## src/rtl/adc_pkg.sv

```systemverilog
// Shared constants and types for the ADC scan sequencer slice.
// Channel count, index width and result width are fixed here for the whole slice.
package adc_pkg;

  localparam int NCH    = 8;
  localparam int CHW    = 3;
  localparam int DATA_W = 13;

  typedef enum logic [1:0] {
    S_IDLE,
    S_SETTLE,
    S_CONVERT,
    S_OUTPUT
  } state_t;

  typedef struct packed {
    logic [CHW-1:0]    ch;
    logic [DATA_W-1:0] data;
    logic              last;
  } sample_t;

endpackage

```

## src/rtl/adc_next_ch.sv

```systemverilog
// Priority search for the lowest set mask bit above (or, with incl, at or above) cur.
// found=0 means no such bit exists, i.e. cur is the last enabled channel.
module adc_next_ch
  import adc_pkg::*;
(
  input  logic [NCH-1:0] mask,
  input  logic [CHW-1:0] cur,
  input  logic           incl,
  output logic [CHW-1:0] nxt,
  output logic           found
);

  // Descending scan so the lowest qualifying index is the final assignment.
  always_comb begin
    nxt   = '0;
    found = 1'b0;
    for (int i = NCH - 1; i >= 0; i--) begin
      if (mask[i] && ((i > int'(cur)) || (incl && (i == int'(cur))))) begin
        nxt   = CHW'(i);
        found = 1'b1;
      end
    end
  end

endmodule

```

## src/rtl/adc_scan_sequencer.sv

```systemverilog
// Walks enabled mux channels on each sync: settle, convert, then hand the tagged
// sample downstream. Valid/ready: a sample transfers on any edge with smp_valid & smp_ready.
module adc_scan_sequencer
  import adc_pkg::*;
#(
  parameter int SETTLE_CYC = 16
) (
  input  logic              adc_clk,
  input  logic              rst_l,
  input  logic              sync,
  input  logic [NCH-1:0]    ch_mask,
  input  logic              cont_mode,
  output logic [CHW-1:0]    mux_sel,
  output logic              mux_en,
  output logic              conv_req,
  input  logic              conv_ack,
  input  logic [DATA_W-1:0] conv_data,
  output logic              smp_valid,
  input  logic              smp_ready,
  output logic [CHW-1:0]    smp_ch,
  output logic [DATA_W-1:0] smp_data,
  output logic              smp_last,
  output logic              busy,
  output logic              overrun,
  input  logic              ovr_clr
);

  localparam int CNT_W = (SETTLE_CYC > 1) ? $clog2(SETTLE_CYC) : 1;
  localparam logic [CNT_W-1:0] RELOAD = CNT_W'(SETTLE_CYC - 1);

  state_t           state;
  logic [NCH-1:0]   mask_q;
  logic [CNT_W-1:0] cnt;
  logic             start_q;
  logic             restart_pend;
  sample_t          smp_q;

  logic [CHW-1:0]   cur_a;
  logic [CHW-1:0]   a_nxt;
  logic             a_found;
  logic [CHW-1:0]   b_nxt;
  logic             b_found;
  logic             sync_busy;
  logic             pend_now;
  logic             hs;

  // One cycle after a scan-start sync, search the latched mask from index 0 inclusive.
  assign cur_a     = start_q ? '0 : mux_sel;
  assign sync_busy = sync & busy;
  assign pend_now  = restart_pend | sync_busy;
  assign hs        = smp_valid & smp_ready;

  adc_next_ch u_next (
    .mask  (mask_q),
    .cur   (cur_a),
    .incl  (start_q),
    .nxt   (a_nxt),
    .found (a_found)
  );

  // First channel of the live mask, used when a restart re-latches ch_mask.
  adc_next_ch u_first (
    .mask  (ch_mask),
    .cur   ('0),
    .incl  (1'b1),
    .nxt   (b_nxt),
    .found (b_found)
  );

  assign smp_ch   = smp_q.ch;
  assign smp_data = smp_q.data;
  assign smp_last = smp_q.last;

  always_ff @(posedge adc_clk or negedge rst_l) begin
    if (!rst_l) begin
      state        <= S_IDLE;
      mask_q       <= '0;
      cnt          <= '0;
      start_q      <= 1'b0;
      restart_pend <= 1'b0;
      smp_q        <= '0;
      mux_sel      <= '0;
      mux_en       <= 1'b0;
      conv_req     <= 1'b0;
      smp_valid    <= 1'b0;
      busy         <= 1'b0;
      overrun      <= 1'b0;
    end else begin
      if (sync_busy) overrun <= 1'b1;
      else if (ovr_clr) overrun <= 1'b0;
      if (sync_busy) restart_pend <= 1'b1;

      case (state)
        S_IDLE: begin
          start_q <= 1'b0;
          if (start_q) begin
            mux_sel <= a_nxt;
            mux_en  <= 1'b1;
            busy    <= 1'b1;
            cnt     <= RELOAD;
            state   <= S_SETTLE;
          end else if (sync && (ch_mask != '0)) begin
            mask_q  <= ch_mask;
            start_q <= 1'b1;
          end
        end
        S_SETTLE: begin
          if (cnt == '0) begin
            conv_req <= 1'b1;
            state    <= S_CONVERT;
          end else begin
            cnt <= cnt - 1'b1;
          end
        end
        S_CONVERT: begin
          if (conv_ack) begin
            smp_q     <= '{ch: mux_sel, data: conv_data, last: !a_found};
            conv_req  <= 1'b0;
            smp_valid <= 1'b1;
            state     <= S_OUTPUT;
          end
        end
        S_OUTPUT: begin
          if (hs) begin
            smp_valid <= 1'b0;
            // A pending restart outranks both cont_mode and the end of the scan.
            if (pend_now || (smp_q.last && cont_mode)) begin
              restart_pend <= 1'b0;
              mask_q       <= ch_mask;
              if (b_found) begin
                mux_sel <= b_nxt;
                cnt     <= RELOAD;
                state   <= S_SETTLE;
              end else begin
                mux_sel <= '0;
                mux_en  <= 1'b0;
                busy    <= 1'b0;
                state   <= S_IDLE;
              end
            end else if (!smp_q.last) begin
              mux_sel <= a_nxt;
              cnt     <= RELOAD;
              state   <= S_SETTLE;
            end else begin
              mux_sel      <= '0;
              mux_en       <= 1'b0;
              busy         <= 1'b0;
              restart_pend <= 1'b0;
              state        <= S_IDLE;
            end
          end
        end
        default: state <= S_IDLE;
      endcase
    end
  end

endmodule

```

## config.mk

```make
export PLATFORM = asap7
export DESIGN_NAME = adc_scan_sequencer
export DESIGN_NICKNAME = d
export VERILOG_FILES = /design/src/rtl/adc_pkg.sv /design/src/rtl/adc_next_ch.sv /design/src/rtl/adc_scan_sequencer.sv
export SDC_FILE = /design/constraint.sdc
export NUM_CORES = 1
export LEC_CHECK = 0
export BUFFER_PORTS_ARGS = -buffer_cell BUFx4_ASAP7_75t_R
export CORE_ASPECT_RATIO = 1.2
export CORE_MARGIN = 0.5
export CORE_UTILIZATION = 49
export CORNER = BC
export CTS_CLUSTER_SIZE = 24
export DETAILED_ROUTE_END_ITERATION = 10
export PLACE_DENSITY_LB_ADDON = 0.1
export RECOVER_POWER = 100
export SLEW_MARGIN = 20
export SYNTH_ARGS = -nofsm -noshare
export SYNTH_HDL_FRONTEND = slang
export SYNTH_HIERARCHICAL = 1
export SYNTH_MINIMUM_KEEP_SIZE = 0
export SYNTH_SLANG_ARGS = --single-unit
```

## constraint.sdc

```tcl
# times in ps, capacitances in fF
create_clock -name adc_clk -period 290 [get_ports adc_clk]
set_clock_uncertainty 10 [all_clocks]
set_input_delay 29 -clock adc_clk [delete_from_list [all_inputs] [get_ports adc_clk]]
set_output_delay 29 -clock adc_clk [all_outputs]
set_load 1 [all_outputs]
```

## asap7_excerpts/config.mk

```make
# Excerpt of asap7/config.mk
# A value set with ?= is a default, which the design's own settings replace.
export DONT_USE_CELLS          = *x1p*_ASAP7* *xp*_ASAP7*
export DONT_USE_CELLS          += SDF* ICG*
export PLACE_DENSITY ?= 0.60
export MIN_ROUTING_LAYER       ?= M2
export MIN_CLK_ROUTING_LAYER   ?= M4
export MAX_ROUTING_LAYER       ?= M7
```

## asap7_excerpts/tech.lef

```lef
# Excerpt of asap7/lef/asap7_tech_1x_201209.lef
LAYER M1
  TYPE ROUTING ;
  DIRECTION VERTICAL ;
  PITCH 0.036 ;
  WIDTH 0.018 ;
END M1
LAYER M2
  TYPE ROUTING ;
  DIRECTION HORIZONTAL ;
  WIDTH 0.018 ;
  PITCH 0.045 0.036 ;
END M2
LAYER M3
  TYPE ROUTING ;
  DIRECTION VERTICAL ;
  PITCH 0.036 ;
  WIDTH 0.018 ;
END M3
LAYER M4
  TYPE ROUTING ;
  DIRECTION HORIZONTAL ;
  PITCH 0.048 ;
  WIDTH 0.024 ;
END M4
LAYER M5
  TYPE ROUTING ;
  DIRECTION VERTICAL ;
  PITCH 0.048 ;
  WIDTH 0.024 ;
END M5
LAYER M6
  TYPE ROUTING ;
  DIRECTION HORIZONTAL ;
  PITCH 0.064 ;
  WIDTH 0.032 ;
END M6
LAYER M7
  TYPE ROUTING ;
  DIRECTION VERTICAL ;
  PITCH 0.064 ;
  WIDTH 0.032 ;
  TYPE ROUTING ;
  DIRECTION VERTICAL ;
END M7
# Excerpt of asap7/lef/asap7sc7p5t_28_R_1x_220121a.lef
SITE asap7sc7p5t
  CLASS CORE ;
  SIZE 0.054 BY 0.270 ;
END asap7sc7p5t
```

## asap7_excerpts/setRC.tcl

```tcl
# Excerpt of asap7/setRC.tcl
# Resistance in kohm and capacitance in fF, per um of wire. Final timing uses extracted values instead.
set_layer_rc -layer M2 -resistance 4.62311E-02 -capacitance 1.84542E-01
set_layer_rc -layer M3 -resistance 3.63251E-02 -capacitance 1.53955E-01
set_layer_rc -layer M4 -resistance 2.03083E-02 -capacitance 1.89434E-01
set_layer_rc -layer M5 -resistance 1.93005E-02 -capacitance 1.71593E-01
set_layer_rc -layer M6 -resistance 1.18619E-02 -capacitance 1.76146E-01
set_layer_rc -layer M7 -resistance 1.25311E-02 -capacitance 1.47030E-01
set_wire_rc -signal -resistance 3.23151E-02 -capacitance 1.73323E-01
set_wire_rc -clock -resistance 5.13971E-02 -capacitance 1.44549E-01
```

## asap7_excerpts/cells.lib

```liberty
/* Excerpt of the cell library that the flow read, with its values unchanged. Cells: for some kinds
   of gate, the type with the most instances after synthesis of run 1. It also covers part of the
   worst setup path after layout of run 1. Some of that path's arcs have their delay table, in full.
   Of an arc's conditions, only those that set its delay on the path are kept. The other tables are
   samples, cut to their first index points. Units and nominal conditions, the same in each file,
   are given once. Other cells, attributes and tables are omitted. */
/* asap7/lib/NLDM/asap7sc7p5t_AO_RVT_FF_nldm_211120.lib.gz */
library (asap7sc7p5t_AO_RVT_FF_nldm_211120) {
  delay_model : table_lookup;
  capacitive_load_unit (1,ff);
  leakage_power_unit : "1pW";
  time_unit : "1ps";
  voltage_unit : "1V";
  nom_temperature : 0;
  nom_voltage : 0.77;
  operating_conditions (PVT_0P77V_0C) {
    process : 1;
    temperature : 0;
    voltage : 0.77;
  }
  cell (AO21x1_ASAP7_75t_R) {
    area : 0.08748;
    leakage_power () {
      value : 82.0151;
    }
    pin (Y) {
      direction : output;
      function : "(A1 * A2) + (B)";
    }
    pin (A1) {
      direction : input;
      capacitance : 0.620008;
    }
    pin (A2) {
      direction : input;
      capacitance : 0.634173;
    }
    pin (B) {
      direction : input;
      capacitance : 0.634463;
    }
  }
}
/* asap7/lib/NLDM/asap7sc7p5t_INVBUF_RVT_FF_nldm_220122.lib.gz */
library (asap7sc7p5t_INVBUF_RVT_FF_nldm_211120) {
  cell (INVx1_ASAP7_75t_R) {
    area : 0.04374;
    leakage_power () {
      value : 32.6162;
    }
    pin (Y) {
      direction : output;
      function : "!A";
    }
    pin (A) {
      direction : input;
      capacitance : 0.683716;
    }
  }
}
/* asap7/lib/NLDM/asap7sc7p5t_OA_RVT_FF_nldm_211120.lib.gz */
library (asap7sc7p5t_OA_RVT_FF_nldm_211120) {
  lu_table_template (delay_template_7x7_x1) {
    variable_1 : input_net_transition;
    variable_2 : total_output_net_capacitance;
  }
  cell (OA21x2_ASAP7_75t_R) {
    area : 0.10206;
    pin (Y) {
      direction : output;
      function : "(A1 * B) + (A2 * B)";
      timing () {
        related_pin : "B";
        timing_sense : positive_unate;
        timing_type : combinational;
        when : "(A1 * !A2)";
        cell_rise (delay_template_7x7_x1) {
          index_1 ("5, 10, 20, 40, 80, 160, 320");
          index_2 ("1.44, 2.88, 5.76, 11.52, 23.04, 46.08, 92.16");
          values ( \
            "16.2206, 18.7715, 23.1502, 31.1067, 46.4611, 76.8978, 137.659", \
            "17.1387, 19.688, 24.067, 32.0298, 47.3849, 77.8255, 138.587", \
            "18.9316, 21.4773, 25.8598, 33.8223, 49.1643, 79.6105, 140.368", \
            "21.713, 24.3251, 28.7729, 36.8195, 52.1936, 82.6403, 143.418", \
            "25.7161, 28.3808, 32.8934, 40.9589, 56.4464, 86.9932, 147.727", \
            "31.0501, 33.8855, 38.5195, 46.6284, 62.1785, 92.6434, 153.608", \
            "37.5161, 40.666, 45.6937, 54.1401, 69.7116, 100.244, 161.192" \
          );
        }
      }
    }
    pin (A1) {
      direction : input;
      capacitance : 0.618357;
    }
    pin (A2) {
      direction : input;
      capacitance : 0.64849;
    }
    pin (B) {
      direction : input;
      capacitance : 0.636321;
    }
  }
}
/* asap7/lib/NLDM/asap7sc7p5t_SIMPLE_RVT_FF_nldm_211120.lib.gz */
library (asap7sc7p5t_SIMPLE_RVT_FF_nldm_250407) {
  cell (NAND2x1_ASAP7_75t_R) {
    area : 0.08748;
    cell_leakage_power : 73.0228;
    leakage_power () {
      value : 73.0228;
    }
    pin (Y) {
      direction : output;
      function : "(!A) + (!B)";
    }
    pin (A) {
      direction : input;
      capacitance : 1.07898;
    }
    pin (B) {
      direction : input;
      capacitance : 1.08055;
    }
  }
  cell (NOR2x1_ASAP7_75t_R) {
    area : 0.08748;
    cell_leakage_power : 45.8729;
    leakage_power () {
      value : 45.8729;
    }
    pin (Y) {
      direction : output;
      function : "(!A * !B)";
    }
    pin (A) {
      direction : input;
      capacitance : 1.08944;
    }
    pin (B) {
      direction : input;
      capacitance : 1.10419;
    }
  }
}
/* asap7/lib/NLDM/asap7sc7p5t_SEQ_RVT_FF_nldm_220123.lib */
library (asap7sc7p5t_SEQ_RVT_FF_nldm_220123) {
  lu_table_template (delay_template_7x7) {
    variable_1 : input_net_transition;
    variable_2 : total_output_net_capacitance;
  }
  power_lut_template (passive_power_template_7x1) {
    variable_1 : input_transition_time;
  }
  cell (DFFASRHQNx1_ASAP7_75t_R) {
    area : 0.37908;
    leakage_power () {
      value : 190.671;
    }
    pin (QN) {
      direction : output;
      function : "IQN";
      timing () {
        related_pin : "CLK";
        timing_sense : non_unate;
        timing_type : rising_edge;
        cell_rise (delay_template_7x7) {
          index_1 ("5, 10, 20, 40, 80, 160, 320");
          index_2 ("0.72, 1.44, 2.88, 5.76, 11.52, 23.04, 46.08");
          values ( \
            "36.9439, 40.4758, 46.3054, 55.9834, 72.4464, 103.23, 163.707", \
            "38.459, 42.001, 47.8334, 57.5094, 74.0094, 104.727, 165.441", \
            "41.1668, 44.7092, 50.5411, 60.2201, 76.7139, 107.432, 168.159", \
            "45.1073, 48.6359, 54.4694, 64.1477, 80.6348, 111.372, 172.001", \
            "50.24, 53.786, 59.6159, 69.2883, 85.7843, 116.456, 177.253", \
            "56.9003, 60.432, 66.263, 75.9417, 92.3965, 123.158, 183.723", \
            "64.9872, 68.507, 74.3301, 83.9773, 100.474, 131.281, 191.669" \
          );
        }
      }
    }
    pin (CLK) {
      direction : input;
      capacitance : 0.503152;
      internal_power () {
        when : "(!D * !RESETN * !SETN * !QN)";
        rise_power (passive_power_template_7x1) {
          index_1 ("5, 10");
          values ( \
            "0.3345, 0.32966" \
          );
        }
      }
    }
    pin (D) {
      direction : input;
      capacitance : 0.623429;
    }
    pin (RESETN) {
      direction : input;
      capacitance : 0.802909;
    }
    pin (SETN) {
      direction : input;
      capacitance : 1.16446;
    }
    ff (IQN,IQNN) {
      clear : "!SETN";
      clocked_on : "CLK";
      next_state : "!D";
      preset : "!RESETN";
    }
  }
}
```

# == Word-level counts from Yosys, hierarchy flattened ==
# Cells that the tools add are included.
# totals
register_bits,40
input_bits,28
out_inout_bits,25
# op_classes
addsub,1
order_cmp,7
eq_ne,22
mux,80
bitwise,3
n_reduce_logical,44
# ops
operator,n
$mux 3,22
$mux 1,36
$mux 8,4
$mux 4,6
$logic_and 1x1->1,18
$ne 2x2->1 const B,8
$pmux 8 s2,1
$eq 3x3->1 const A,4
$gt 3x3->1 const A,4
$ne 3x3->1 const B,4
$pmux 4 s3,1
$mux 2,5
$reduce_and 5->1,2
$reduce_and 3->1,3
$logic_or 1x1->1,8
$pmux 2 s4,1
$reduce_bool 2->1,4
$reduce_bool 8->1,1
$eq 2x3->1 const A,2
$gt 2x3->1 const A,2
$pmux 1 s2,3
$pmux 3 s2,1
$reduce_and 6->1,1
$eq 2x2->1 const B,2
13 further kinds,14

# == Longest topological paths before layout ==
# Gate-level depths: netlist of run 1.
# logic_depth
depth_word,17
mapped_depth,11

# == By module ==
# The synthesis of run 1 kept the hierarchy.
# modules_own_cells
module,n_inst,cells_per_inst,area_each_um2
adc_scan_sequencer,1,217,30.560
adc_next_ch,2,44,4.403

# == Worst setup path before layout of run 1 ==
# Ideal clock, no wire load.
# synth_timing
path_type,reg-to-reg
from,reg mux_sel[2]
to,reg mux_sel[0]
arrival_time_ps,197.5
required_time_ps,265.2
path_slack_ps,67.7
stages_incl_launch_ff,11
n_path_buf,0
synth_period_minus_slack_ps,222.3
path_cell_list,DFFASRHQNx1 -> INVx1 -> AND2x2 -> INVx1 -> AND2x2 -> AO221x1 -> AOI211x1 -> OR2x2 -> OA21x2 -> AO21x1 -> AO21x1
# synth_between
elab_chain_cells,17
word_cells_on_any_way,52
cone_classes,order compare: 7; eq/ne: 7; mux: 14; reduce/logical: 24
# synth_lines
item,line,text
start: declaration,adc_scan_sequencer.sv:13,"output logic [CHW-1:0] mux_sel,"
start signal: assignment,adc_scan_sequencer.sv:97,mux_sel <= a_nxt;
start signal: assignment,adc_scan_sequencer.sv:131,mux_sel <= b_nxt;
start signal: assignment,adc_scan_sequencer.sv:141,mux_sel <= a_nxt;
$mux 3 *,adc_scan_sequencer.sv:48,assign cur_a = start_q ? '0 : mux_sel;
via cur_a[2],adc_scan_sequencer.sv:38,logic [CHW-1:0] cur_a;
"parallel branches: the longest is 11 deep, another holds $gt 3x3->1",-,
$mux 3 *,adc_next_ch.sv:18,if (mask[i] && ((i > int'(cur)) || (incl && (i == int'(cur))))) begin
via a_nxt[0],adc_scan_sequencer.sv:39,logic [CHW-1:0] a_nxt;
$mux 3,adc_scan_sequencer.sv:140,end else if (!smp_q.last) begin
$mux 3,adc_scan_sequencer.sv:127,if (pend_now || (smp_q.last && cont_mode)) begin
$mux 3,adc_scan_sequencer.sv:124,if (hs) begin
$pmux 3 s2 *,adc_scan_sequencer.sv:93,case (state)
# Mark *: on every way through the listed nets, which the timed path passes. The select of a mux whose other input is x is not followed.
# A chain may end at the register's enable or synchronous reset.

# == Worst setup path after layout of run 1 ==
# layout_timing
from,reg start_q
to,reg mux_sel[1]
# layout_between
elab_chain_cells,17
word_cells_on_any_way,54
cone_classes,order compare: 7; eq/ne: 8; mux: 14; reduce/logical: 25
# layout_lines
item,line,text
start: declaration,adc_scan_sequencer.sv:34,logic start_q;
start signal: assignment,adc_scan_sequencer.sv:79,start_q <= 1'b0;
start signal: assignment,adc_scan_sequencer.sv:95,start_q <= 1'b0;
start signal: assignment,adc_scan_sequencer.sv:104,start_q <= 1'b1;
"parallel branches: the longest is 12 deep, another holds $gt 3x3->1",-,
$mux 3 *,adc_next_ch.sv:18,
via a_nxt[1],adc_scan_sequencer.sv:39,
$mux 3,adc_scan_sequencer.sv:140,
$mux 3,adc_scan_sequencer.sv:127,
$mux 3,adc_scan_sequencer.sv:124,
$pmux 3 s2 *,adc_scan_sequencer.sv:93,
# Marks and branches as above.

# == Use of the excerpt's cells after synthesis of run 1 ==
# synth_cells_by_type
cell_type,n,total_area_um2
INVx1,54,2.362
AO21x1,42,3.674
DFFASRHQNx1,40,15.163
NOR2x1,22,1.925
NAND2x1,14,1.225
OA21x2,13,1.327
types not in the excerpt (35),120,13.691
all cells,305,39.366

# == Slew, load and delay along the final worst setup path of run 1 ==
# With extracted wires. A load is pins plus wire; the timer also models wire resistance, so a delay can differ from the table's value at that load.
# layout_launch
path_type,reg-to-reg
launch_clk_at_ps,40.0
# layout_path_arcs
cell_type,pins,edge_in_out,wire_delay_in_ps,input_slew_ps,fanout,load_cap_fF,arc_delay_ps
DFFASRHQNx1,CLK to QN,rise to rise,0.0,29.4,8,6.77,64.8
INVx1,A to Y,rise to fall,0.1,50.8,9,9.04,37.3
INVx4,A to Y,fall to rise,1.0,55.9,3,2.00,11.2
AO21x1,A2 to Y,rise to rise,0.1,13.4,3,2.19,18.9
AO221x1,B1 to Y,rise to rise,0.1,16.5,3,3.55,28.9
AOI21x1,A2 to Y,rise to fall,0.3,26.4,1,1.34,10.5
AOI21x1,B to Y,fall to rise,0.1,13.2,1,0.78,10.0
OA21x2,B to Y,rise to rise,0.1,11.6,1,0.69,16.1
AO21x1,B to Y,rise to rise,0.1,6.6,1,0.71,10.8
AO21x1,A2 to Y,rise to rise,0.1,7.6,1,0.66,12.9
# layout_capture
arrival_time_ps,263.2
required_time_ps,307.3
path_slack_ps,44.1

==> impl_metrics.tcl, run 1 <==
set metrics [dict create \
    status "finished clean" \
    timing.slew.headroom_pct 57.7 \
    seq_area_frac_synth_pct 38.5 \
    numPortBuffers 52 \
    gpl.final_weighted_congestion 0.527 \
    core-area_um2 78.7 \
    ys_ff_latch 40 \
    max_clock_freq_mhz 4070 \
    ctsResizeCount 0 \
    cts-buffers-inserted 5 \
    slowest_stage "DFFASRHQNx1_ASAP7_75t_R" \
    endpoint_kind "flop" \
    floorplan_die_width_um 9.18 \
    ff2ff_setup_slack_ps 44 \
    maximum_vdd_drop_mv 5.06 \
    design.die.area_um2 99.3 \
    synthTopCellsByArea "DFFASRHQNx1_ASAP7_75t_R (39%), AO21x1_ASAP7_75t_R (9.3%), INVx1_ASAP7_75t_R (6.0%)" \
    critPathMaxStageDelay_ps 65 \
    pwr_density_cell_nw_per_um2 27400 \
    crit_path_start_kind "flop" \
    drcViolationCount 0 \
    wire_per_inst_um 1.45 \
    synthCells 305 \
    synth_ff_type "DFFASRHQNx1_ASAP7_75t_R" \
    die_y_um 10.8 \
    ys_async_sr_fraction_pct 100 \
    power.leakage_nw 25.2 \
    count_of_yosys_warnings_during_synthesis 34 \
    rr_worst_depth 9 \
    io-pin-count 53 \
    synth_top_cell_by_area "DFFASRHQNx1_ASAP7_75t_R" \
    ys_types 41 \
    grt.total_usage_pct 9.40 \
    syn-cell-area_um2 39.4 \
    clock_tree_from_tritoncts "built" \
    worst-path-max-fanout 9 \
    layout.filler_cells 481 \
    crit_type "reg -> reg" \
    grt_pass1_vias 2764 \
    overall_via_count_from_detail_route 3008 \
    share_of_final_layout_standard_cells_stronger_than_drive_strength_1_pct 33.5 \
    cts.root.buffer_cell "BUFx2_ASAP7_75t_R" \
    setup_repair_after_global_routing_missed_its_margin "no" \
    synth_largest_type_area_fraction_pct 38.5 \
    clock_path_buffers 2 \
    worst_slew_pin_slew_ps 135 \
    h-tree-depth 2 \
    cts.repair_timing.setup_buffer_count 0 \
    min-delay-start "ch_mask[0]" \
    tritoncts_num_sinks 40 \
    maximum_number_of_pins_on_one_net_before_global_route_repair 39 \
    clkLatencyLatePin_ps 41 \
    worst_r2r_endpoint "mux_sel[1]" \
    post-dp-hpwl_um 565 \
    post-route-period-util_pct 84.8 \
    sum_of_internal_switching_and_leakage_power_mw 1.38 \
    worst_path_most_repeated_cell "AO21x1_ASAP7_75t_R" \
    syn_avg_cell_area_um2 0.129 \
    drt-pass1-iter-count 4 \
    num_antenna_cells 0 \
    critical_path.cell_chain "INVx1 > INVx4 > AO21x1 > AO221x1 > AOI21x1 > AOI21x1 > OA21x2 > AO21x1 > AO21x1" \
    hold_path_depth 3 \
    first_iter_violations 88 \
    row_count 36 \
    postLayoutCoreUtil_pct 63.8 \
    floorplan.initialDensity_pct 50.0 \
    final_nets 457 \
    hold_path.class "in -> reg" \
    timing.final.crit_period_ps 246 \
    ant_nets 0 \
    hold-path-endpoint "mask_q[0]" \
    synthToLayoutAreaGrowth_pct 27.6 \
    finalHoldViolations 0 \
    timing.final.max_slew_violations 0 \
    drt_wl_total_um 730 \
    crit-reg2reg-launch "start_q" \
    setup_total_negative_slack_ps 0 \
    grt.overflow.total 0 \
    hold_buffers 19 \
    number_of_maximum_capacitance_constraint_violations 0 \
    worstPathRequired_ps 307 \
    finalSetupViolCount 0 \
    cp.arrival_ps 263 \
    vias_per_cell 5.99 \
    grt_first_pass_wirelength_um 1200 \
    clk_pin_slew_worst_setup_hold_paths_ps 29 \
]
## worst max path at each step
| stage | slack, ps | startpoint | end |
|---|---|---|---|
| after detailed placement | 51 | start_q | mux_sel[1] |
| final | 44 | start_q | mux_sel[1] |
| after floorplan | 68 | mux_sel[2] | mux_sel[0] |
| after global routing | 37 | start_q | mux_sel[1] |
| after global placement | 55 | start_q | mux_sel[1] |
| after CTS | 46 | start_q | mux_sel[0] |
## per-stage QoR
step | cell area [um2] | cells | setup WS, ps | hold WS, ps
final | 50.2 | 502 | 44.1 | 5.30
after global routing | 50.2 | 502 | 37.1 | 2.41
after CTS | 50.4 | 501 | 45.9 | 1.17
after detailed placement | 48.1 | 474 | 50.9 | 28.5
after global placement | 48.1 | 474 | 54.8 | 28.9
after floorplan | 41.8 | 360 | 67.7 | 2.10
## routing by layer
metal	global-route usage (%)	up-vias	wire, um
M3	21.5	129	397
M2	19.3	1629	275
M6	0	0	0
M5	2.21	0	16
M4	2.31	30	40
M7	0	-	0
M1	-	1220	-
## Yosys cell counts (2+ instances only)
| library cell | number |
|---|---|
| AND2x2_ASAP7_75t_R | 12 |
| AND3x1_ASAP7_75t_R | 5 |
| AND4x1_ASAP7_75t_R | 10 |
| AND4x2_ASAP7_75t_R | 4 |
| AO21x1_ASAP7_75t_R | 42 |
| AO21x2_ASAP7_75t_R | 8 |
| AO221x1_ASAP7_75t_R | 7 |
| AO221x2_ASAP7_75t_R | 2 |
| AO22x1_ASAP7_75t_R | 2 |
| AOI211x1_ASAP7_75t_R | 2 |
| AOI21x1_ASAP7_75t_R | 11 |
| BUFx2_ASAP7_75t_R | 3 |
| BUFx3_ASAP7_75t_R | 2 |
| BUFx4f_ASAP7_75t_R | 2 |
| BUFx6f_ASAP7_75t_R | 4 |
| DFFASRHQNx1_ASAP7_75t_R | 40 |
| INVx1_ASAP7_75t_R | 54 |
| INVx3_ASAP7_75t_R | 2 |
| INVx4_ASAP7_75t_R | 2 |
| MAJx2_ASAP7_75t_R | 4 |
| NAND2x1_ASAP7_75t_R | 14 |
| NOR2x1_ASAP7_75t_R | 22 |
| OA211x2_ASAP7_75t_R | 4 |
| OA21x2_ASAP7_75t_R | 13 |
| OA22x2_ASAP7_75t_R | 2 |
| OAI21x1_ASAP7_75t_R | 3 |
| OAI22x1_ASAP7_75t_R | 5 |
| OR2x2_ASAP7_75t_R | 7 |
| OR3x1_ASAP7_75t_R | 4 |
| OR4x1_ASAP7_75t_R | 2 |
## area by class of cell
class / count / area (um2) / area share [%]
well taps: 72 / 2.10 / 4.18
inverters: 59 / 2.73 / 5.43
multi-input cells: 193 / 20.0 / 39.8
tie cells: 57 / 2.49 / 4.96
clock inverters: 1 / 0.102 / 0.203
flip-flops and latches: 40 / 15.2 / 30.2
repair buffers: 73 / 6.81 / 13.6
clock buffers: 7 / 0.831 / 1.65
## flip-flops by register name (all words and copies together), names as in the netlist
register and flops:
state 2, smp_ch 3, overrun 1, cnt 4
mux_sel 3, mask_q 8, smp_valid 1, restart_pend 1
conv_req 1, start_q 1, smp_data 13, smp_last 1
busy 1
## worst max-delay path, delay by kind of cell (launching register included)
kind | cells | cell delay [ps]
compound gates | 7 | 108
buf+inv | 2 | 48
flops | 1 | 65
## layout by cell type (no fill, tap or decap), types with 10 or more instances in the layout
master                    n
AND2x2_ASAP7_75t_R       12
AND4x1_ASAP7_75t_R       10
AO21x1_ASAP7_75t_R       42
AOI21x1_ASAP7_75t_R      11
BUFx2_ASAP7_75t_R        27
BUFx4_ASAP7_75t_R        51
DFFASRHQNx1_ASAP7_75t_R  40
INVx1_ASAP7_75t_R        55
NAND2x1_ASAP7_75t_R      15
NOR2x1_ASAP7_75t_R       22
OA21x2_ASAP7_75t_R       13
TIEHIx1_ASAP7_75t_R      41
TIELOx1_ASAP7_75t_R      16
## logic make-up (layout without fill, tap and decap cells)
logic type | Yosys count | in the layout | share of synthesized area, %
XOR/XNOR | 1 | 1 | 0.407
flip-flops | 40 | 40 | 38.5
AO/OA/AOI/OAI | 104 | 104 | 29.1
AND/OR/NAND/NOR | 84 | 84 | 20.3
buffers and inverters | 70 | 140 | 10.0
other | 2 | 57 | 0.222
adder cells (fa/ha/maj) | 4 | 4 | 1.33
## report_power, final
group | internal (mW) | switching [mW]
clock | 0.0733 | 0.0735
sequential | 0.346 | 0.0844
combinational | 0.430 | 0.371
Power figures use the tool's default switching activity.
==> inputs of run 2 (changes only) <==
- ABC_AREA: unset -> 1
- clock period: 290 -> 215 ps (I/O delays scaled with it)
==> impl_metrics.tcl, run 2 <==
set metrics [dict create \
    seq_area_frac_synth_pct 37.3 \
    leading_cell_type_in_the_layout_fill_and_taps_excluded "INVx1_ASAP7_75t_R" \
    largest_register_ffs 13 \
    layout.filler_cells 469 \
    worst_slew_pin_slew_ps 134 \
    pwr_density_cell_nw_per_um2 35500 \
    power.leakage_nw 29.1 \
    timing.slew.headroom_pct 58.1 \
    critPathMaxStageDelay_ps 52 \
    vias_per_cell 5.51 \
    finalHoldViolations 0 \
    postLayoutCellArea_um2 54.0 \
    crit_path_start_kind "flop" \
    design.die.area_um2 102 \
    synth_ff_type "DFFASRHQNx1_ASAP7_75t_R" \
    grt.total_usage_pct 8.92 \
    hold_path.class "in -> reg" \
    worst-path-max-fanout 7 \
    syn_avg_cell_area_um2 0.128 \
    row_count 36 \
    drt_wl_total_um 695 \
    grt_first_pass_wirelength_um 1210 \
    layout.cells.most_common_list "INVx1_ASAP7_75t_R (58), BUFx4_ASAP7_75t_R (52), TIEHIx1_ASAP7_75t_R (43), DFFASRHQNx1_ASAP7_75t_R (40), BUFx2_ASAP7_75t_R (38)" \
    maximum_vdd_drop_mv 8.12 \
    drt-pass1-iter-count 2 \
    cp.arrival_ps 233 \
    post_synth_most_frequent_cells "INVx1_ASAP7_75t_R (60), DFFASRHQNx1_ASAP7_75t_R (40), NAND2x1_ASAP7_75t_R (31), NOR2x1_ASAP7_75t_R (25), AO21x1_ASAP7_75t_R (23)" \
    crit_buf_inv 3 \
    share_of_final_layout_standard_cells_stronger_than_drive_strength_1_pct 36.9 \
    numPortBuffers 52 \
    ys_types 31 \
    floorplan.initialDensity_pct 50.6 \
    placement.cell_area_um2 50.9 \
    synthTopCellsByArea "DFFASRHQNx1_ASAP7_75t_R (37%), NAND2x1_ASAP7_75t_R (6.7%), INVx1_ASAP7_75t_R (6.5%)" \
    min-delay-start "sync" \
    setup_repair_after_global_routing_missed_its_margin "yes" \
    max_clock_freq_mhz 4630 \
    io-pin-count 53 \
    ys_async_sr_fraction_pct 100 \
    clk_pin_slew_worst_setup_hold_paths_ps 31 \
    drcViolationCount 0 \
    cts-buffers-inserted 5 \
    final_nets 493 \
    synth_top_cell_by_area "DFFASRHQNx1_ASAP7_75t_R" \
    status "finished, violations left" \
    setup_total_negative_slack_ps -1.83 \
    number_of_maximum_capacitance_constraint_violations 0 \
    yosysMostFrequentCell "INVx1_ASAP7_75t_R" \
    h-tree-depth 2 \
    synthCells 318 \
    post-dp-hpwl_um 555 \
    postLayoutSetupSlackWorst_ps -1.08 \
    clkLatencyLatePin_ps 41 \
    maximum_number_of_pins_on_one_net_before_global_route_repair 41 \
    ys_ff_latch 40 \
    core-area_um2 80.3 \
    synthToLayoutAreaGrowth_pct 32.8 \
    endpoint_kind "flop" \
    post-route-period-util_pct 101 \
    slowest_stage "DFFASRHQNx1_ASAP7_75t_R" \
    violations "negative setup slack" \
    hold-worst-slack_ps 2.52 \
    wire_per_inst_um 1.29 \
    die_y_um 11.0 \
    num_antenna_cells 0 \
    timing.final.crit_period_ps 216 \
    syn-cell-area_um2 40.6 \
    overall_via_count_from_detail_route 2962 \
    ant_nets 0 \
    worstPathRequired_ps 232 \
    timing.final.max_slew_violations 0 \
    critical_path.cell_chain "INVx3 > NOR2x2 > INVx3 > OA211x2 > NOR2x2 > NAND2x2 > INVx2 > NAND2x2 > NOR2x1 > AO21x1" \
    path_delay_family "simple AND/OR/NAND/NOR gates" \
    floorplan_die_width_um 9.31 \
    tritoncts_num_sinks 40 \
    cts.root.buffer_cell "BUFx2_ASAP7_75t_R" \
    synth_largest_type_area_fraction_pct 37.3 \
    count_of_yosys_warnings_during_synthesis 34 \
    finalSetupViolCount 2 \
    postLayoutCoreUtil_pct 67.2 \
    timing.critical_path.from "start_q" \
    clock_path_buffers 2 \
    gpl.final_weighted_congestion 0.513 \
    crit-reg2reg-launch "start_q" \
    grt.overflow.total 0 \
    first_iter_violations 30 \
    crit_type "reg -> reg" \
    sum_of_internal_switching_and_leakage_power_mw 1.92 \
    clock_tree_from_tritoncts "built" \
    grt_pass1_vias 2848 \
]
## run 2: cell count changes in the layout (fill, tap and decap cells not counted), moves of 12 or more
cell and delta:
AO21x1_ASAP7_75t_R -19, AND3x1_ASAP7_75t_R +12, NAND2x1_ASAP7_75t_R +15, OAI21x1_ASAP7_75t_R +13, NAND2x2_ASAP7_75t_R +12, NOR2x2_ASAP7_75t_R +18
## run 2: stage by stage
| step | cells | setup WS (ps) |
|---|---|---|
| finish | 538 | -1.08 |
| global route | 538 | -7.86 |
| CTS | 535 | -1.10 |
| detailed placement | 499 | 2.70 |
| global placement | 499 | 5.79 |
| floorplan | 370 | 3.51 |
## run 2: report_power, final
group          total [mW]  switching (mW)  internal, mW
clock network       0.146           0.104        0.0418
logic                1.23           0.679         0.555
registers           0.537          0.0818         0.455
total                1.92           0.864          1.05
## run 2: final cells by class
| cell class | count | area, um2 | area share (%) |
|---|---|---|---|
| clock buffer | 5 | 0.365 | 0.675 |
| tap | 72 | 2.10 | 3.89 |
| multi-input combinational | 198 | 21.7 | 40.2 |
| sequential | 40 | 15.2 | 28.1 |
| timing repair buffer | 95 | 8.59 | 15.9 |
| inverter | 71 | 3.43 | 6.35 |
| tie | 54 | 2.36 | 4.38 |
| clock inverter | 3 | 0.262 | 0.486 |
## run 2: kinds of logic after synthesis
kind of cell,after synthesis,share of synthesized area [%]
flops,40,37.3
buf+inv,78,9.87
compound gates,68,17.9
other cells,2,0.215
simple gates,130,34.7
## run 2: what timing repair did
action / 4_1_cts / 5_1_grt
hold buffers: 27 / 0
resized for setup: 1 / 4
endpoints found under the setup margin: 1 / 4
setup buffers: 1 / 3
cloned: 0 / 0
pin swaps: 4 / 8
hold endpoints to repair: 64 / 0
## run 2: path summary, 6_finish.rpt
| path | cells after the start | to | slack, ps |
|---|---|---|---|
| worst max-delay path | 10 | smp_last | -1 |
| max in group asynchronous | 3 | mux_sel[1] | 145 |
| worst max register to register | 10 | smp_last | -1 |
| worst min register to register | 1 | smp_valid | 30 |
| min in group asynchronous | 3 | mask_q[6] | 17 |
| worst min-delay path | 4 | overrun | 3 |
## run 2: worst register-to-register path: cells and delay by family, from the launching register on
family / cells / stage delay, ps
AOI/OAI and AO/OA: 2 / 47
buffers and inverters: 3 / 39
DFF: 1 / 52
and+or+nand+nor: 5 / 55
## run 2: routing by layer
metal	wire (um)	track usage, %
M2	260	19.2
M3	374	19.8
M4	43	2.43
M5	17	1.84
M6	0	0
M7	0	0
==> inputs of run 3 (changes only) <==
- SKIP_CTS_REPAIR_TIMING: unset -> 1
==> impl_metrics.tcl, run 3 (synthesized netlist as in run 2, its figures left out) <==
set metrics [dict create \
    status "finished, violations left" \
    final_nets 492 \
    sum_of_internal_switching_and_leakage_power_mw 1.92 \
    clk_pin_slew_worst_setup_hold_paths_ps 32 \
    num_antenna_cells 0 \
    floorplan_die_width_um 9.31 \
    maximum_vdd_drop_mv 8.13 \
    row_count 36 \
    post-route-period-util_pct 101 \
    postLayoutCoreUtil_pct 67.2 \
    clock_path_buffers 2 \
    layout.filler_cells 462 \
    share_of_final_layout_standard_cells_stronger_than_drive_strength_1_pct 36.8 \
    io-pin-count 53 \
    cts.root.buffer_cell "BUFx2_ASAP7_75t_R" \
    violations "negative setup slack" \
    grt_pass1_vias 2713 \
    finish.cell_count_without_fillers 537 \
    cp.arrival_ps 235 \
    floorplan.initialDensity_pct 50.6 \
    dpl.cell_count 499 \
    placement.cell_area_um2 50.9 \
    post-dp-hpwl_um 555 \
    critical_path.cell_chain "INVx3 > NOR2x2 > INVx2 > OA211x2 > NOR2x2 > NAND2x2 > INVx2 > NAND2x2 > NOR2x1 > AO21x1" \
    maximum_number_of_pins_on_one_net_before_global_route_repair 41 \
    drt-pass1-iter-count 4 \
    number_of_maximum_capacitance_constraint_violations 0 \
    slowest_stage "DFFASRHQNx1_ASAP7_75t_R" \
    grt_first_pass_wirelength_um 1170 \
    finalHoldViolations 0 \
    gpl.final_weighted_congestion 0.513 \
    timing.final.max_slew_violations 0 \
    design.die.area_um2 102 \
    wire_per_inst_um 1.29 \
    largest_register_ffs 13 \
    power.leakage_nw 29.1 \
    hold-worst-slack_ps 2.44 \
    pwr_density_cell_nw_per_um2 35500 \
    finalSetupViolCount 1 \
    grt.overflow.total 0 \
    postLayoutSetupSlackWorst_ps -2.84 \
    layout.cells.most_common_list "INVx1_ASAP7_75t_R (58), BUFx4_ASAP7_75t_R (52), TIEHIx1_ASAP7_75t_R (43), DFFASRHQNx1_ASAP7_75t_R (40), BUFx2_ASAP7_75t_R (32)" \
    tritoncts_num_sinks 40 \
    max_clock_freq_mhz 4590 \
    setup_total_negative_slack_ps -2.84 \
    h-tree-depth 2 \
    dp_slack_ps 2.70 \
    setup_repair_after_global_routing_missed_its_margin "yes" \
    routed-wl-m3_um 374 \
    postLayoutCellArea_um2 54.0 \
    numPortBuffers 52 \
    grt.total_usage_pct 8.58 \
    endpoint_kind "flop" \
    crit_type "reg -> reg" \
    routedLengthm2_um 260 \
    core-area_um2 80.3 \
    vias_per_cell 5.48 \
    drt_wl_total_um 692 \
    synthToLayoutAreaGrowth_pct 32.8 \
    worstPathRequired_ps 232 \
    first_iter_violations 24 \
    timing.slew.headroom_pct 58.5 \
    hold_path.class "in -> reg" \
    ant_nets 0 \
    worst_slew_pin_slew_ps 133 \
    cts-buffers-inserted 5 \
    timing.final.crit_period_ps 218 \
    crit_path_start_kind "flop" \
    dr_wl_m4_um 42 \
    die_y_um 11.0 \
    clock_tree_from_tritoncts "built" \
    drcViolationCount 0 \
    worst-path-max-fanout 8 \
    clkLatencyLatePin_ps 41 \
    overall_via_count_from_detail_route 2943 \
    critPathMaxStageDelay_ps 52 \
    leading_cell_type_in_the_layout_fill_and_taps_excluded "INVx1_ASAP7_75t_R" \
]
[run 3: critical path, delay by kind of cell (launching register included)]
| kind | cells | cell delay (ps) |
|---|---|---|
| AOI/OAI and AO/OA | 2 | 46 |
| buffers and inverters | 3 | 41 |
| DFF | 1 | 52 |
| and+or+nand+nor | 5 | 52 |
[run 3: path summary, 6_finish.rpt]
kind	slack, ps	start	depth (start not counted)	end
max in group asynchronous	146	rst_l	3	mux_sel[1]
min in group asynchronous	18	rst_l	3	mask_q[0]
hold / removal	2	sync	4	overrun
setup / recovery	-3	start_q	10	smp_last
hold reg to reg	29	smp_valid	1	smp_valid
setup reg to reg	-3	start_q	10	smp_last
[run 3: layout make-up]
type                    count  area [um2]  area share (%)
multi-input cells         198        21.7            40.2
flip-flops and latches     40        15.2            28.1
repair buffers             94        8.59            15.9
inverters                  71        3.41            6.32
tie cells                  54        2.36            4.38
well taps                  72        2.10            3.89
clock buffers               5       0.365           0.675
clock inverters             3       0.262           0.486
[run 3: power breakdown]
part / switching (mW) / internal [mW] / leakage [nW]
Sequential: 0.0822 / 0.455 / 4.68
Combinational: 0.676 / 0.555 / 24.0
Clock: 0.105 / 0.0418 / 0.413
[run 3: per-layer routing]
| layer | track usage [%] | part of all wire [%] |
|---|---|---|
| M2 | 18.9 | 38 |
| M3 | 18.7 | 54 |
| M4 | 2.39 | 6.1 |
| M5 | 1.75 | 2.3 |
| M6 | 0 | 0 |
| M7 | 0 | 0 |
